`src/rtl/v_instr_queue_pkg.sv`:
```
// Shared types and constants for the vector instruction queue.
package v_instr_queue_pkg;

    localparam int unsigned VIQ_DEPTH_DEFAULT = 4;
    localparam int unsigned VIQ_XLEN          = 32;
    localparam int unsigned VIQ_ILEN          = 32;

    localparam logic [6:0] OPC_RTYPE = 7'h57;
    localparam logic [6:0] OPC_LTYPE = 7'h07;
    localparam logic [6:0] OPC_STYPE = 7'h27;

    typedef struct packed {
        logic [VIQ_ILEN-1:0] instr;
        logic [VIQ_XLEN-1:0] rs1;
        logic [VIQ_XLEN-1:0] rs2;
    } viq_entry_t;

    // True for the major opcodes the vector decoder understands.
    function automatic logic is_vec_opcode(input logic [6:0] opc);
        return (opc == OPC_RTYPE) || (opc == OPC_LTYPE) || (opc == OPC_STYPE);
    endfunction

endpackage

```
`src/rtl/v_instr_queue_if.sv`:
```
// Issue-side and decoder-side handshake bundle of the vector instruction queue.
interface v_instr_queue_if #(
    parameter int unsigned XLEN = 32
);
    logic            in_valid;
    logic            in_ready;
    logic [31:0]     in_instr;
    logic [XLEN-1:0] in_rs1;
    logic [XLEN-1:0] in_rs2;
    logic            out_valid;
    logic            out_ready;
    logic [31:0]     out_instr;
    logic [XLEN-1:0] out_rs1;
    logic [XLEN-1:0] out_rs2;

    modport master (
        output in_valid, in_instr, in_rs1, in_rs2, out_ready,
        input  in_ready, out_valid, out_instr, out_rs1, out_rs2
    );

    modport slave (
        input  in_valid, in_instr, in_rs1, in_rs2, out_ready,
        output in_ready, out_valid, out_instr, out_rs1, out_rs2
    );
endinterface

```
`src/rtl/v_instr_queue_mem.sv`:
```
// Entry storage: one synchronous write port, one asynchronous read port, no reset.
module v_viq_mem
    import v_instr_queue_pkg::*;
#(
    parameter int unsigned DEPTH = VIQ_DEPTH_DEFAULT
) (
    input  logic                     clk,
    input  logic                     i_we,
    input  logic [$clog2(DEPTH)-1:0] i_waddr,
    input  viq_entry_t               i_wdata,
    input  logic [$clog2(DEPTH)-1:0] i_raddr,
    output viq_entry_t               o_rdata
);

    viq_entry_t r_mem [DEPTH];

    always_ff @(posedge clk) begin
        if (i_we) begin
            r_mem[i_waddr] <= i_wdata;
        end
    end

    assign o_rdata = r_mem[i_raddr];

endmodule

```
`src/rtl/v_instr_queue.sv`:
```
// Vector instruction queue between scalar issue and the vector decoder; drops non-vector opcodes.
// Optional same-cycle empty-queue bypass enabled by defining VIQ_BYPASS_EN.
module v_instr_queue
    import v_instr_queue_pkg::*;
#(
    parameter int unsigned DEPTH = VIQ_DEPTH_DEFAULT,
    parameter int unsigned XLEN  = VIQ_XLEN
) (
    input  logic                   clk,
    input  logic                   nrst,
    input  logic                   flush,
    v_instr_queue_if.slave         bus,
    output logic [$clog2(DEPTH):0] count,
    output logic                   illegal,
    output logic                   busy
);

    localparam int unsigned PW = $clog2(DEPTH);
    localparam int unsigned CW = PW + 1;

    logic [PW-1:0] r_head;
    logic [PW-1:0] r_tail;
    logic [CW-1:0] r_count;
    logic          r_illegal;

    logic       w_empty;
    logic       w_full;
    logic       w_legal;
    logic       w_bypass;
    logic       w_push_hs;
    logic       w_pop_hs;
    logic       w_wr_en;
    logic       w_rd_en;
    viq_entry_t w_wr_entry;
    viq_entry_t w_rd_entry;

    assign w_empty = (r_count == '0);
    assign w_full  = (r_count == CW'(DEPTH));
    assign w_legal = is_vec_opcode(bus.in_instr[6:0]);

`ifdef VIQ_BYPASS_EN
    assign w_bypass = w_empty && bus.in_valid && w_legal && !flush;
`else
    assign w_bypass = 1'b0;
`endif

    // in_ready looks only at the registered count, never at out_ready.
    assign bus.in_ready  = !w_full;
    assign bus.out_valid = !w_empty || w_bypass;

    assign w_push_hs = bus.in_valid && !w_full;
    assign w_pop_hs  = bus.out_valid && bus.out_ready;
    // A bypassed instruction taken by the decoder in the same cycle never lands in storage.
    assign w_wr_en   = w_push_hs && w_legal && !(w_bypass && bus.out_ready);
    assign w_rd_en   = w_pop_hs && !w_empty;

    assign w_wr_entry.instr = bus.in_instr;
    assign w_wr_entry.rs1   = VIQ_XLEN'(bus.in_rs1);
    assign w_wr_entry.rs2   = VIQ_XLEN'(bus.in_rs2);

    v_viq_mem #(
        .DEPTH (DEPTH)
    ) u_mem (
        .clk     (clk),
        .i_we    (w_wr_en),
        .i_waddr (r_tail),
        .i_wdata (w_wr_entry),
        .i_raddr (r_head),
        .o_rdata (w_rd_entry)
    );

    // Head presentation: bypass input, stored head, or zeros when empty.
    always_comb begin
        bus.out_instr = '0;
        bus.out_rs1   = '0;
        bus.out_rs2   = '0;
        if (w_bypass) begin
            bus.out_instr = bus.in_instr;
            bus.out_rs1   = bus.in_rs1;
            bus.out_rs2   = bus.in_rs2;
        end else if (!w_empty) begin
            bus.out_instr = w_rd_entry.instr;
            bus.out_rs1   = XLEN'(w_rd_entry.rs1);
            bus.out_rs2   = XLEN'(w_rd_entry.rs2);
        end
    end

    always_ff @(posedge clk) begin
        if (!nrst) begin
            r_head    <= '0;
            r_tail    <= '0;
            r_count   <= '0;
            r_illegal <= 1'b0;
        end else if (flush) begin
            r_head    <= '0;
            r_tail    <= '0;
            r_count   <= '0;
            r_illegal <= 1'b0;
        end else begin
            if (w_wr_en) begin
                r_tail <= r_tail + PW'(1);
            end
            if (w_rd_en) begin
                r_head <= r_head + PW'(1);
            end
            case ({w_wr_en, w_rd_en})
                2'b10:   r_count <= r_count + CW'(1);
                2'b01:   r_count <= r_count - CW'(1);
                default: r_count <= r_count;
            endcase
            r_illegal <= w_push_hs && !w_legal;
        end
    end

    assign count   = r_count;
    assign illegal = r_illegal;
    assign busy    = !w_empty;

endmodule

```
`src/flat_wrapper.sv`:
```
// flat-port wrapper written by rule: the top's interface ports become plain ports
module v_instr_queue_flat import v_instr_queue_pkg::*;
#(
    parameter int unsigned DEPTH = VIQ_DEPTH_DEFAULT,
    parameter int unsigned XLEN  = VIQ_XLEN
)
  (clk, nrst, flush, count, illegal, busy, bus_in_valid, bus_in_instr, bus_in_rs1, bus_in_rs2, bus_out_ready, bus_in_ready, bus_out_valid, bus_out_instr, bus_out_rs1, bus_out_rs2);
  v_instr_queue_if #(.XLEN(XLEN)) bus_i ();
  input  logic clk;
  input  logic nrst;
  input  logic flush;
  output logic [$clog2(DEPTH):0] count;
  output logic illegal;
  output logic busy;
  input wire logic [$bits(bus_i.in_valid)-1:0] bus_in_valid;
  input wire logic [$bits(bus_i.in_instr)-1:0] bus_in_instr;
  input wire logic [$bits(bus_i.in_rs1)-1:0] bus_in_rs1;
  input wire logic [$bits(bus_i.in_rs2)-1:0] bus_in_rs2;
  input wire logic [$bits(bus_i.out_ready)-1:0] bus_out_ready;
  output wire logic [$bits(bus_i.in_ready)-1:0] bus_in_ready;
  output wire logic [$bits(bus_i.out_valid)-1:0] bus_out_valid;
  output wire logic [$bits(bus_i.out_instr)-1:0] bus_out_instr;
  output wire logic [$bits(bus_i.out_rs1)-1:0] bus_out_rs1;
  output wire logic [$bits(bus_i.out_rs2)-1:0] bus_out_rs2;
  assign bus_i.in_valid = bus_in_valid;
  assign bus_i.in_instr = bus_in_instr;
  assign bus_i.in_rs1 = bus_in_rs1;
  assign bus_i.in_rs2 = bus_in_rs2;
  assign bus_i.out_ready = bus_out_ready;
  assign bus_in_ready = bus_i.in_ready;
  assign bus_out_valid = bus_i.out_valid;
  assign bus_out_instr = bus_i.out_instr;
  assign bus_out_rs1 = bus_i.out_rs1;
  assign bus_out_rs2 = bus_i.out_rs2;
  v_instr_queue #(.DEPTH(DEPTH), .XLEN(XLEN)) u_core (.clk(clk), .nrst(nrst), .flush(flush), .bus(bus_i), .count(count), .illegal(illegal), .busy(busy));
endmodule
```
`config.mk`:
```
export PLATFORM = asap7
export DESIGN_NAME = v_instr_queue_flat
export DESIGN_NICKNAME = d
export VERILOG_FILES = /design/src/rtl/v_instr_queue_pkg.sv /design/src/rtl/v_instr_queue_if.sv /design/src/rtl/v_instr_queue_mem.sv /design/src/rtl/v_instr_queue.sv /design/src/flat_wrapper.sv
export SDC_FILE = /design/constraint.sdc
export NUM_CORES = 1
export LEC_CHECK = 0
export BUFFER_PORTS_ARGS = -buffer_cell BUFx4_ASAP7_75t_R
export CORE_MARGIN = 3
export CORE_UTILIZATION = 36
export CORNER = BC
export DETAILED_ROUTE_END_ITERATION = 8
export HOLD_SLACK_MARGIN = 5.0
export MAX_ROUTING_LAYER = M5
export PLACE_DENSITY = 0.65
export SLEW_MARGIN = 20
export SYNTH_ARGS = -nofsm -noshare
export SYNTH_HDL_FRONTEND = slang
export SYNTH_SLANG_ARGS = --single-unit
```
`constraint.sdc`:
```
# times in ps, capacitances in fF
create_clock -name clk -period 470 [get_ports clk]
set_input_delay 47 -clock clk [delete_from_list [all_inputs] [get_ports clk]]
set_output_delay 47 -clock clk [all_outputs]
set_load 2 [all_outputs]
```
* Word-level counts from Yosys, hierarchy flattened *
Memories as Yosys holds them, arrays and structs flattened. A register that Yosys moved wholly into a read port is not among the register bits.
Index checks and enable logic that the tools add are counted.

word-level totals
  bits in writable memories = 384
  output and inout port bits = 103
  word-level logic and storage cells = 37
  bits in registers = 8
  memories = 1

operators by class
  add/subtract/negate cells = 4
  muxes and demuxes = 8
  bitwise logic cells = 1
  reduce and logical (&&, ||, !) cells = 13
  eq/ne operators = 6

memories
  memory              words  width  read ports  clocked after memory_dff  wr ports  RTL line                 text
  u_core.u_mem.r_mem  4      96     1           1                         1         v_instr_queue_mem.sv:15  viq_entry_t r_mem [DEPTH];

operator list
  operator             number
  $mux 32              3
  $eq 7x3->1 const B   1
  $eq 7x6->1 const B   1
  $eq 7x7->1 const B   1
  $pmux 3 s2           1
  $logic_and 1x1->1    5
  $add 2x1->2 const B  2
  $mux 2               2
  $add 3x1->3 const B  1
  $eq 3x3->1 const B   1
  $logic_not 1->1      3
  $logic_not 3->1      1
  $sub 3x1->3 const B  1
  $eq 2x1->1 const B   1
  $eq 2x2->1 const B   1
  $logic_or 1x1->1     2
  $mux 1               2
  $reduce_bool 2->1    1
  $reduce_or 2->1      1
  $not 1->1            1

* Depth between registers and ports, before layout *
Gate-level depths: netlist of the first run.

  depth after elaboration = 6
  mapped depth = 9
  depth with buffers taken out = 5

* By module *
A second synthesis of the first run with hierarchy kept.

second synthesis, totals
  cell total of the unflattened synthesis = 2299
  area, all modules = 277.064 sq um

modules (own cells, without submodules)
  module         instances  area each (sq um)  cells each
  v_viq_mem      1          259.816            2127
  v_instr_queue  1          17.248             172

* Worst setup path before layout of the first run *
OpenSTA, ideal clock, no wires.

  path type = input -> register
  start point = input port bus_in_instr[0]
  end point = memory u_core.u_mem.r_mem[0][53] in the netlist's numbering
  stages on the path = 8
  required time = 455.0 ps
  path buffers = 3
  arrival = 196.7 ps
  path slack = 258.3 ps
  library setup time = 15.0 ps
  cells stage by stage = INVx1 -> OR4x1 -> OR5x1 -> BUFx3 -> BUFx12f -> BUFx12f -> NAND2x1 -> OA21x2

between the ends
  cells in the longest elaborated chain, start to end = 6
  elaborated cells between the ends (all ways) = 8
  classes of those cells = 3 x eq/ne; 2 x mux; 3 x reduce/logical

RTL lines
  element                                   RTL line                 text
  from (decl)                               flat_wrapper.sv:16       input wire logic [$bits(bus_i.in_instr)-1:0] bus_in_instr;
  $eq 7x7->1 or $eq 7x3->1 (tied branches)  v_instr_queue_pkg.sv:20  return (opc == OPC_RTYPE) || (opc == OPC_LTYPE) || (opc == OPC_STYPE);
  $logic_or 1x1->1                          v_instr_queue_pkg.sv:20
  $logic_or 1x1->1 *                        v_instr_queue_pkg.sv:20
  $logic_and 1x1->1 *                       v_instr_queue.sv:54      assign w_wr_en = w_push_hs && w_legal && !(w_bypass && bus.out_ready);
  $mux 1 *                                  v_instr_queue_mem.sv:18  if (i_we) begin
  $mux 1 (implied by the code) *            v_instr_queue_mem.sv:19  r_mem[i_waddr] <= i_wdata;
  to (decl)                                 v_instr_queue_mem.sv:15

Every way passes the cells marked *; elsewhere a longest branch is shown, timed or not.

==> results of run 1 <==
==> kinds of logic (layout without fill, tap and decap cells) <==
| logic type | after synthesis | count (layout) | synth area share, % |
|---|---|---|---|
| AO/OA/AOI/OAI | 669 | 669 | 26.82 |
| AND/OR/NAND/NOR | 603 | 603 | 20.00 |
| flip-flops | 394 | 394 | 43.29 |
| buffers and inverters | 368 | 652 | 9.587 |
| XOR/XNOR | 5 | 5 | 0.3022 |
==> power by group through the flow <==
| stage | registers (mW) | clock network (mW) | logic [mW] |
|---|---|---|---|
| final | 1.39 | 1.02 | 0.283 |
| after global routing | 1.39 | 1.07 | 0.297 |
| after CTS | 1.39 | 1.04 | 0.281 |
| after detailed placement | 1.43 | 0 | 0.251 |
| after global placement | 1.43 | 0 | 0.249 |
| after floorplan | 1.43 | 0 | 0.194 |
==> Yosys cell counts, types with 4 or more instances <==
cell	instances	area share, %
NOR2x1_ASAP7_75t_R	4	0.13
BUFx12f_ASAP7_75t_R	18	1.8
AO21x1_ASAP7_75t_R	6	0.20
BUFx3_ASAP7_75t_R	56	1.8
DFFHQNx1_ASAP7_75t_R	394	43
INVx1_ASAP7_75t_R	208	3.4
OR5x1_ASAP7_75t_R	5	0.22
BUFx6f_ASAP7_75t_R	5	0.27
XNOR2x2_ASAP7_75t_R	4	0.24
BUFx2_ASAP7_75t_R	79	2.2
OA21x2_ASAP7_75t_R	466	18
NAND2x1_ASAP7_75t_R	572	19
AND4x1_ASAP7_75t_R	4	0.15
AND2x2_ASAP7_75t_R	10	0.33
OA211x2_ASAP7_75t_R	194	8.5
==> stage by stage <==
stage | utilization, % | total power [mW] | hold slack, ps | area [sq um]
CTS | 41.74 | 2.708 | 5.015 | 302.4
floorplan | - | 1.626 | 33.17 | 265.4
global route | 41.92 | 2.756 | 5.030 | 303.7
finish | 41.92 | 2.690 | 8.772 | 303.7
global placement | 38.85 | 1.683 | 33.99 | 281.5
detailed placement | 38.85 | 1.686 | 34.09 | 281.5
==> metal layers <==
| metal | vias up | track usage [%] | wire [um] |
|---|---|---|---|
| M2 | 9614 | 14.25 | 2441 |
| M7 | - | - | 0 |
| M1 | 7197 | - | - |
| M6 | 0 | - | 0 |
| M3 | 620 | 12.18 | 2724 |
| M5 | 0 | 1.496 | 228 |
| M4 | 165 | 1.776 | 413 |
==> sequential cells by signal, indices dropped and copies added, names as in the netlist, named ones only <==
signal and cells:
u_core.u_mem.r_mem 384, u_core.illegal 1, u_core.r_tail 2, u_core.r_head 2
u_core.count 3
==> worst paths after layout <==
kind / cells past startpoint / slack [ps] / to / startpoint
worst max-delay path: 5 / 87 / bus_out_instr[5] / flop
worst min-delay path: 3 / 9 / u_core.u_mem.r_mem[1][3]$_DFFE_PP_ / bus_in_rs2[3]
worst max register to register: 6 / 158 / u_core.u_mem.r_mem[1][15]$_DFFE_PP_ / u_core.count[0]$_SDFFE_PP0P_
worst min register to register: 1 / 34 / u_core.u_mem.r_mem[3][64]$_DFFE_PP_ / u_core.u_mem.r_mem[3][64]$_DFFE_PP_
==> area by class of cell <==
class | count | area, sq um | area share [%]
multi-input combinational | 1277 | 125.2 | 41.24
timing repair buffer | 406 | 37.40 | 12.31
clock buffer | 34 | 9.200 | 3.029
clock inverter | 4 | 0.5978 | 0.1968
sequential | 394 | 114.9 | 37.84
inverter | 208 | 9.113 | 3.000
tap | 248 | 7.232 | 2.381
==> cells in the final DEF (no fill, tap or decap) <==
cell / instances
BUFx6f_ASAP7_75t_R: 19
OAI21x1_ASAP7_75t_R: 2
NAND2x1_ASAP7_75t_R: 572
OA211x2_ASAP7_75t_R: 194
BUFx4_ASAP7_75t_R: 203
DFFHQNx2_ASAP7_75t_R: 1
AO31x2_ASAP7_75t_R: 1
AND3x1_ASAP7_75t_R: 1
XNOR2x2_ASAP7_75t_R: 4
XOR2x2_ASAP7_75t_R: 1
BUFx24_ASAP7_75t_R: 2
AND2x2_ASAP7_75t_R: 10
BUFx3_ASAP7_75t_R: 17
BUFx4f_ASAP7_75t_R: 2
AO21x1_ASAP7_75t_R: 6
BUFx2_ASAP7_75t_R: 169
INVx1_ASAP7_75t_R: 207
AND5x1_ASAP7_75t_R: 1
NAND3x2_ASAP7_75t_R: 1
OR5x2_ASAP7_75t_R: 4
BUFx16f_ASAP7_75t_R: 21
OA21x2_ASAP7_75t_R: 466
NOR2x1_ASAP7_75t_R: 4
OR2x2_ASAP7_75t_R: 2
OR5x1_ASAP7_75t_R: 1
CKINVDCx12_ASAP7_75t_R: 1
DFFHQNx1_ASAP7_75t_R: 392
OR4x1_ASAP7_75t_R: 1
INVx3_ASAP7_75t_R: 3
INVx2_ASAP7_75t_R: 1
BUFx8_ASAP7_75t_R: 3
BUFx12_ASAP7_75t_R: 4
OR3x1_ASAP7_75t_R: 2
DFFHQNx3_ASAP7_75t_R: 1
AND4x1_ASAP7_75t_R: 4
==> critical path: stages, from the launching register on <==
cell	delay, ps
DFFHQNx2_ASAP7_75t_R	46
INVx2_ASAP7_75t_R	23
BUFx3_ASAP7_75t_R	54
OA211x2_ASAP7_75t_R	65
OA21x2_ASAP7_75t_R	19
BUFx4_ASAP7_75t_R	20
==> timing repair <==
action                                  4_1_cts  5_1_grt
gates resized for setup                       0        0
endpoints found under the setup margin        0        0
hold endpoints to repair                    364       36
hold buffers                                153       13
==> impl_metrics.tcl, run 1 <==
set metrics [dict create \
    worstSetupEndpointType "output port" \
    layout-area-overhead-vs-synth_pct 14.44 \
    crit_path_max_fanout 77 \
    grt_remaining_overflow 0 \
    pwr_density_cell_mw_per_mm2 8858 \
    num-nets-final 2411 \
    synth.yosys.seq_area_share_pct 43.29 \
    final-max-slew-violation-count 0 \
    grt_start_max_net_pins 119 \
    clk-insertion-delay-late_ps 73 \
    post_layout_nonfiller_instances 2571 \
    final_min_period_over_clock_period_pct 81.52 \
    run_status "finished, final reports clean" \
    cp_data_required_time_ps 423 \
    dp_cells 2366 \
    worstPathArrival_ps 336 \
    die-area_sq_mm 0.001099 \
    layout-drive-gt1-share_pct 48.64 \
    hpwl_um 3811 \
    total_leakage_power_nw 224.9 \
    min_path_type "input pin to flop" \
    power.internal_mw 2.098 \
    routed-via-count 17600 \
    numCtsBuffers 23 \
    timing_worst_slew_pin_value_ps 201.2 \
    fp.dieH_um 33.15 \
    synth_nets 2140 \
    combinationalPowerShare_pct 10.5 \
    post-cts-setup-buffers 0 \
    post_synth_num_cell_types 25 \
    grt_pass1_wl_um 8931 \
    viasPerCell 6.844 \
    timing.max_cap.violations 0 \
    critical_path.startpoint_type "flop" \
    worst_setup_path_class "flop to output port" \
    setup_ws_ps 86.84 \
    postSynth.asyncResetShare_pct 0 \
    ys_seq_elements 394 \
    placement_rows 99 \
    cts.reportedPaths.clkPinSlew_ps 16 \
    start_util_pct 36.63 \
    route.final.wire_length_um 5807 \
    core_region_area_sq_um 724.6 \
    die_width_um 33.15 \
    post-route-drc-count 0 \
    postSynthAreaPerCell_sq_um 0.1302 \
    timing.setup.tns_ps 0 \
    dr.first_iter.drc_count 362 \
    final_hold_viol_count 0 \
    yosys_warnings 1 \
    irDropWorstVdd_v 0.005213 \
    first_pass_iters 4 \
    wire_per_inst_um 2.259 \
    cts_max_path_buffers 3 \
    timing.slew.headroom_pct 37.12 \
    fmaxAchievable_mhz 2610 \
    clockPowerShare_pct 37.8 \
    number_of_antenna_cells_inserted 0 \
    pwr-share-seq_pct 51.7 \
    groute.usage.overall_pct 7.960 \
    setup_viol 0 \
    synthesis.instances 2039 \
    vias_in_the_first_global_route 16240 \
    cts_root_buffer "BUFx8_ASAP7_75t_R" \
    rsz0062_at_grt "no" \
    pre_cts_ws_ps 154.9 \
    ant_nets 0 \
    tritoncts "built" \
    synth.cell_area_sq_um 265.4 \
    power.switching_fraction_pct 22.02 \
    final.fill_count 3356 \
    ioPinCount 204 \
    dominant_register_cell_in_the_synthesized_netlist "DFFHQNx1_ASAP7_75t_R" \
    period_minus_slack_ps 383.2 \
    io_buffer_count 203 \
    clock-skew-final_ps 8.995 \
    cts_sinks 394 \
    psw_mw 0.5925 \
    gpl.final_weighted_congestion 0.5839 \
    ctsHtreeMaxLevel 1 \
]
No activity file was read; power rests on OpenSTA's default activity.
==> run 2, diff against run 1 <==
--- a/config.mk
+++ b/config.mk
@@ -5,6 +5,7 @@
 export SDC_FILE = /design/constraint.sdc
 export NUM_CORES = 1
 export LEC_CHECK = 0
+export ABC_AREA = 1
 export BUFFER_PORTS_ARGS = -buffer_cell BUFx4_ASAP7_75t_R
 export CORE_MARGIN = 3
 export CORE_UTILIZATION = 36
@@ -12,7 +13,7 @@
 export DETAILED_ROUTE_END_ITERATION = 8
 export HOLD_SLACK_MARGIN = 5.0
 export MAX_ROUTING_LAYER = M5
-export PLACE_DENSITY = 0.65
+export PLACE_DENSITY = 0.67
 export SLEW_MARGIN = 20
 export SYNTH_ARGS = -nofsm -noshare
 export SYNTH_HDL_FRONTEND = slang
==> constraint.sdc (replaced) <==
# times in ps, capacitances in fF
create_clock -name clk -period 320 [get_ports clk]
set_input_delay 32 -clock clk [delete_from_list [all_inputs] [get_ports clk]]
set_output_delay 32 -clock clk [all_outputs]
set_load 2 [all_outputs]
==> impl_metrics.tcl, run 2 <==
set metrics [dict create \
    run_status "finished, final reports clean" \
    pre_cts_ws_ps 49.63 \
    fin_worst_hold_slack_ps 8.692 \
    start_util_pct 36.70 \
    cp_data_required_time_ps 288 \
    rsz0062_at_grt "no" \
    numCtsBuffers 22 \
    vias_in_the_first_global_route 16680 \
    crit_path_max_fanout 96 \
    cts_sinks 394 \
    design_area_sq_um 305.0 \
    tritoncts "built" \
    cp_slowest_stage_delay_ps 48 \
    dpl-instance-area_sq_um 267.8 \
    yosys.cell_count.top_type "AO21x1_ASAP7_75t_R" \
    io_buffer_count 203 \
    number_of_antenna_cells_inserted 0 \
    core_region_area_sq_um 681.6 \
    postLayoutCoreUtil_pct 44.75 \
    final-max-slew-violation-count 0 \
    routed-via-count 18000 \
    timing.max_cap.violations 0 \
    cts.reportedPaths.clkPinSlew_ps 16 \
    ant_nets 0 \
    clock-skew-final_ps 8.205 \
    critical_path.startpoint_type "flop" \
    cts_root_buffer "BUFx8_ASAP7_75t_R" \
    groute.usage.overall_pct 8.600 \
    layout_commonest_cell "AO21x1_ASAP7_75t_R" \
    die-area_sq_mm 0.001047 \
    min_path_type "input pin to flop" \
    max_flop_register "u_core.u_mem.r_mem" \
    worstSetupEndpointType "output port" \
    post_layout_power_mw 4.320 \
    timing_worst_slew_pin_value_ps 158.7 \
    synth.cell_area_sq_um 250.2 \
    route.final.wire_length_um 6057 \
    hpwl_um 3828 \
    post_layout_nonfiller_instances 2600 \
    layout-area-overhead-vs-synth_pct 21.92 \
    m3_length_um 2891 \
    largest_register_ff_count 384 \
    dr.first_iter.drc_count 292 \
    final_cell_mix "AO21x1_ASAP7_75t_R, DFFHQNx1_ASAP7_75t_R, NOR2x1_ASAP7_75t_R, BUFx2_ASAP7_75t_R, BUFx4_ASAP7_75t_R" \
    timing.setup.tns_ps 0 \
    synth.yosys.seq_area_share_pct 45.92 \
    ioPinCount 204 \
    dp_cells 2197 \
    timing.critical_path.max_delay_family "compound AO/OA/AOI/OAI gates" \
    timing.slew.headroom_pct 50.41 \
    reg2regPathDepth 8 \
    yosys_warnings 1 \
    first_pass_iters 4 \
    synth_top_cells_by_count "AO21x1_ASAP7_75t_R, DFFHQNx1_ASAP7_75t_R, NOR2x1_ASAP7_75t_R, AO21x2_ASAP7_75t_R, AOI21x1_ASAP7_75t_R" \
    gpl.final_weighted_congestion 0.5662 \
    cp.buffers_inverters 2 \
    grt_start_max_net_pins 103 \
    viasPerCell 6.923 \
    synthesis.instances 1858 \
    wl_m4_um 496 \
    pwr_density_cell_mw_per_mm2 14160 \
    die_width_um 32.36 \
    layout-drive-gt1-share_pct 34.38 \
    post_synth_num_cell_types 23 \
    placement_rows 96 \
    total_leakage_power_nw 200.6 \
    postSynthAreaPerCell_sq_um 0.1346 \
    worst_setup_path_class "flop to output port" \
    wire_per_inst_um 2.330 \
    period_minus_slack_ps 316.2 \
    synthDominantCellAreaShare_pct 45.92 \
    wirelength_m2_um 2467 \
    num-nets-final 2444 \
    cp_slowest_cell "DFFHQNx2_ASAP7_75t_R" \
    cp_cell_sequence "BUFx6f > AO21x1 > AO21x1 > AOI21x1 > BUFx4" \
    hold-path-cell-count 4 \
    synth_area_leaders "DFFHQNx1_ASAP7_75t_R, AO21x1_ASAP7_75t_R, NOR2x1_ASAP7_75t_R" \
    cts_max_path_buffers 3 \
    dominant_register_cell_in_the_synthesized_netlist "DFFHQNx1_ASAP7_75t_R" \
    yosys.area.top_type "DFFHQNx1_ASAP7_75t_R" \
    ctsHtreeMaxLevel 1 \
    clk-insertion-delay-late_ps 73 \
    fp.dieH_um 32.36 \
    final_min_period_over_clock_period_pct 98.81 \
    cp_common_cell "AO21x1_ASAP7_75t_R" \
    worstPathArrival_ps 284 \
    synth_nets 1959 \
    cp_num_cells 5 \
    fmaxAchievable_mhz 3163 \
    ys_seq_elements 394 \
    grt_pass1_wl_um 9147 \
    setup_ws_ps 3.806 \
    grt_remaining_overflow 0 \
    setup_viol 0 \
    postSynth.asyncResetShare_pct 0 \
    final_hold_viol_count 0 \
    irDropWorstVdd_v 0.005489 \
    post-route-drc-count 0 \
]
-- run 2: final cells by class --
type	instances	area, sq um
Clock buffer	31	8.777
Clock inverter	9	0.8165
Fill cell	3181	376.6
Inverter	22	1.050
Multi-Input combinational cell	1285	118.4
Sequential cell	394	114.9
Tap cell	241	7.028
Timing Repair Buffer	618	54.00
-- run 2: cell families after synthesis --
| family | share of synthesized area [%] |
|---|---|
| compound gates | 32.19 |
| simple gates | 14.93 |
| flops | 45.92 |
| buf+inv | 6.953 |
-- run 2: worst paths after layout --
| check | start | end | slack [ps] |
|---|---|---|---|
| min reg2reg | u_core.u_mem.r_mem[3][66]$_DFFE_PP_ | u_core.u_mem.r_mem[3][66]$_DFFE_PP_ | 34 |
| max | flop | bus_out_instr[17] | 4 |
| min | bus_in_rs2[27] | u_core.u_mem.r_mem[2][27]$_DFFE_PP_ | 9 |
| max reg2reg | u_core.count[0]$_SDFFE_PP0P_ | u_core.u_mem.r_mem[3][24]$_DFFE_PP_ | 45 |
-- run 2: routing by layer --
layer	GRT usage (%)	part of all wire, %
M7	-	0
M6	-	0
M5	1.182	3.3
M4	1.999	8.2
M3	13.45	48
M2	15.35	41
-- run 2: worst min-delay path, cell delays in order --
cell,delay (ps)
BUFx2_ASAP7_75t_R,10
BUFx4_ASAP7_75t_R,17
BUFx2_ASAP7_75t_R,16
AO21x1_ASAP7_75t_R,16
-- run 2: power breakdown --
group          internal [mW]  switching [mW]
sequential              2.06          0.0862
clock                  0.795           0.691
combinational          0.441           0.250
-- run 2: timing repair --
| item | 4_1_cts | 5_1_grt |
|---|---|---|
| pin swaps | 0 | 7 |
| setup endpoints to repair | 2 | 92 |
| setup buffers | 0 | 12 |
| hold buffers | 338 | 10 |
| gates resized for setup | 1 | 14 |
| endpoints found under the hold margin | 380 | 18 |
| gates cloned | 0 | 2 |
==> run 3, diff against run 2 <==
--- a/config.mk
+++ b/config.mk
@@ -5,15 +5,15 @@
 export SDC_FILE = /design/constraint.sdc
 export NUM_CORES = 1
 export LEC_CHECK = 0
-export ABC_AREA = 1
 export BUFFER_PORTS_ARGS = -buffer_cell BUFx4_ASAP7_75t_R
 export CORE_MARGIN = 3
 export CORE_UTILIZATION = 36
 export CORNER = BC
+export CTS_BUF_LIST = BUFx4_ASAP7_75t_R BUFx8_ASAP7_75t_R BUFx16f_ASAP7_75t_R
 export DETAILED_ROUTE_END_ITERATION = 8
 export HOLD_SLACK_MARGIN = 5.0
 export MAX_ROUTING_LAYER = M5
-export PLACE_DENSITY = 0.67
+export PLACE_DENSITY = 0.65
 export SLEW_MARGIN = 20
 export SYNTH_ARGS = -nofsm -noshare
 export SYNTH_HDL_FRONTEND = slang
==> constraint.sdc (replaced) <==
# times in ps, capacitances in fF
create_clock -name clk -period 360 [get_ports clk]
set_input_delay 36 -clock clk [delete_from_list [all_inputs] [get_ports clk]]
set_output_delay 36 -clock clk [all_outputs]
set_load 2 [all_outputs]
==> impl_metrics.tcl, run 3 (same netlist as run 1, synthesis figures left out) <==
set metrics [dict create \
    run_status "finished, final reports clean" \
    clock-skew-final_ps 7.838 \
    grt_remaining_overflow 0 \
    grt_util_m3_pct 12.22 \
    dpl-instance-area_sq_um 283.5 \
    die_width_um 33.15 \
    wl_m4_um 447 \
    power.internal_mw 2.710 \
    timing.critical_path.max_delay_family "buffers and inverters" \
    timing.setup.tns_ps 0 \
    final_hold_viol_count 0 \
    start_util_pct 36.63 \
    cts.reportedPaths.clkPinSlew_ps 15 \
    hpwl_um 3919 \
    period_minus_slack_ps 343.5 \
    vias_in_the_first_global_route 16560 \
    gpl.final_weighted_congestion 0.5761 \
    grt_util_m4_pct 1.604 \
    die-area_sq_mm 0.001099 \
    timing_worst_slew_pin_value_ps 190.2 \
    viasPerCell 6.793 \
    crit_path_max_fanout 27 \
    final_cell_mix "NAND2x1_ASAP7_75t_R, OA21x2_ASAP7_75t_R, DFFHQNx1_ASAP7_75t_R, BUFx2_ASAP7_75t_R, INVx1_ASAP7_75t_R" \
    ant_nets 0 \
    timing.max_cap.violations 0 \
    cts_sinks 394 \
    postLayoutCoreUtil_pct 42.62 \
    rsz0062_at_grt "no" \
    io_buffer_count 203 \
    cp_slowest_stage_delay_ps 62 \
    cp_num_cells 5 \
    clockPowerShare_pct 37.1 \
    grt_start_max_net_pins 68 \
    min_from "bus_in_instr[28]" \
    worst_setup_path_class "flop to output port" \
    multiInputGateArea_sq_um 125.2 \
    timing.slew.headroom_pct 40.57 \
    cts_max_path_buffers 3 \
    layout-drive-gt1-share_pct 50.17 \
    post_layout_nonfiller_instances 2642 \
    final-max-slew-violation-count 0 \
    fmaxAchievable_mhz 2911 \
    clk-insertion-delay-late_ps 72 \
    dr.first_iter.drc_count 417 \
    placement_rows 99 \
    final_min_period_over_clock_period_pct 95.42 \
    final.fill_count 3458 \
    route.final.wire_length_um 5894 \
    combinationalPowerShare_pct 10.9 \
    groute.usage.overall_pct 8.086 \
    m3_length_um 2736 \
    numCtsBuffers 22 \
    ioPinCount 204 \
    ctsHtreeMaxLevel 1 \
    r2r_start "u_core.count[0]$_SDFFE_PP0P_" \
    post-route-drc-count 0 \
    total_leakage_power_nw 231.0 \
    pre_cts_ws_ps 78.20 \
    critical_path.startpoint_type "flop" \
    layout-area-overhead-vs-synth_pct 16.36 \
    tritoncts "built" \
    top_usage_layer "M2" \
    regArea_sq_um 114.9 \
    max_flop_register "u_core.u_mem.r_mem" \
    num-nets-final 2480 \
    pwr-share-seq_pct 52.0 \
    core_region_area_sq_um 724.6 \
    irDropWorstVdd_v 0.006522 \
    routed-via-count 17950 \
    hold-path-cell-count 4 \
    layout_commonest_cell "NAND2x1_ASAP7_75t_R" \
    cp_data_required_time_ps 324 \
    min_path_type "input pin to flop" \
    cp_cell_sequence "INVx2 > BUFx3 > OA211x2 > OA21x2 > BUFx4" \
    cts_root_buffer "BUFx8_ASAP7_75t_R" \
    cts-resized-gates 0 \
    wire_per_inst_um 2.231 \
    wirelength_m2_um 2500 \
    cp_slowest_cell "DFFHQNx2_ASAP7_75t_R" \
    globalRoutem2Util_pct 14.82 \
    dp_cells 2385 \
    setup_viol 0 \
    grt_pass1_wl_um 9094 \
    fp.dieH_um 33.15 \
    first_pass_iters 4 \
    number_of_antenna_cells_inserted 0 \
    cp.buffers_inverters 3 \
    pwr_density_cell_mw_per_mm2 11300 \
    worstPathArrival_ps 308 \
    psw_mw 0.7783 \
    largest_register_ff_count 384 \
    worstSetupEndpointType "output port" \
    reg2regPathDepth 6 \
    design_area_sq_um 308.8 \
    setup_ws_ps 16.49 \
    power.switching_fraction_pct 22.31 \
]
## run 3: cell type report
class,instances,share of cell area [%]
clock buffer,32,2.852
clock inverter,7,0.1653
timing repair buffer,476,13.91
sequential,394,37.22
multi-input combinational,1277,40.56
inverter,208,2.951
tap,248,2.342
## run 3: final timing paths
path / endpoint / slack (ps)
setup / recovery: bus_out_rs2[25] / 16
hold / removal: u_core.u_mem.r_mem[0][92]$_DFFE_PP_ / 10
setup reg to reg: u_core.u_mem.r_mem[2][24]$_DFFE_PP_ / 61
hold reg to reg: u_core.u_mem.r_mem[2][66]$_DFFE_PP_ / 34
## run 3: what timing repair did
action                                  CTS  global route
endpoints found under the setup margin    0             4
hold buffers                            217             0
endpoints found under the hold margin   371             0
setup buffers                             0             1
## run 3: worst register-to-register path: stages (launching register included)
cell                  delay, ps
DFFHQNx1_ASAP7_75t_R         60
NAND2x1_ASAP7_75t_R          27
OAI21x1_ASAP7_75t_R          17
OR5x2_ASAP7_75t_R            53
BUFx6f_ASAP7_75t_R           25
NAND2x1_ASAP7_75t_R          87
OA21x2_ASAP7_75t_R           19
## run 3: through the flow
stage          hold WS (ps)  total power [mW]
5_1_grt               5.689             3.574
3_5_place_dp          34.07             2.202
2_1_floorplan         33.17             2.123
3_3_place_gp          34.08             2.199
4_1_cts               5.178             3.511
6_report              10.31             3.488
## run 3: power by group through the flow
stage                     registers (mW)  clock network [mW]  logic [mW]
after global routing                1.82                1.36       0.398
after CTS                           1.82                1.31       0.381
after global placement              1.87                   0       0.326
after detailed placement            1.87                   0       0.328
final                               1.81                1.29       0.379
after floorplan                     1.87                   0       0.253
## run 3: layer usage
layer,up-vias,part of all wire [%]
M1,7337,-
M2,9798,42
M3,656,46
M4,155,7.6
M5,0,3.6
M6,0,0
M7,-,0
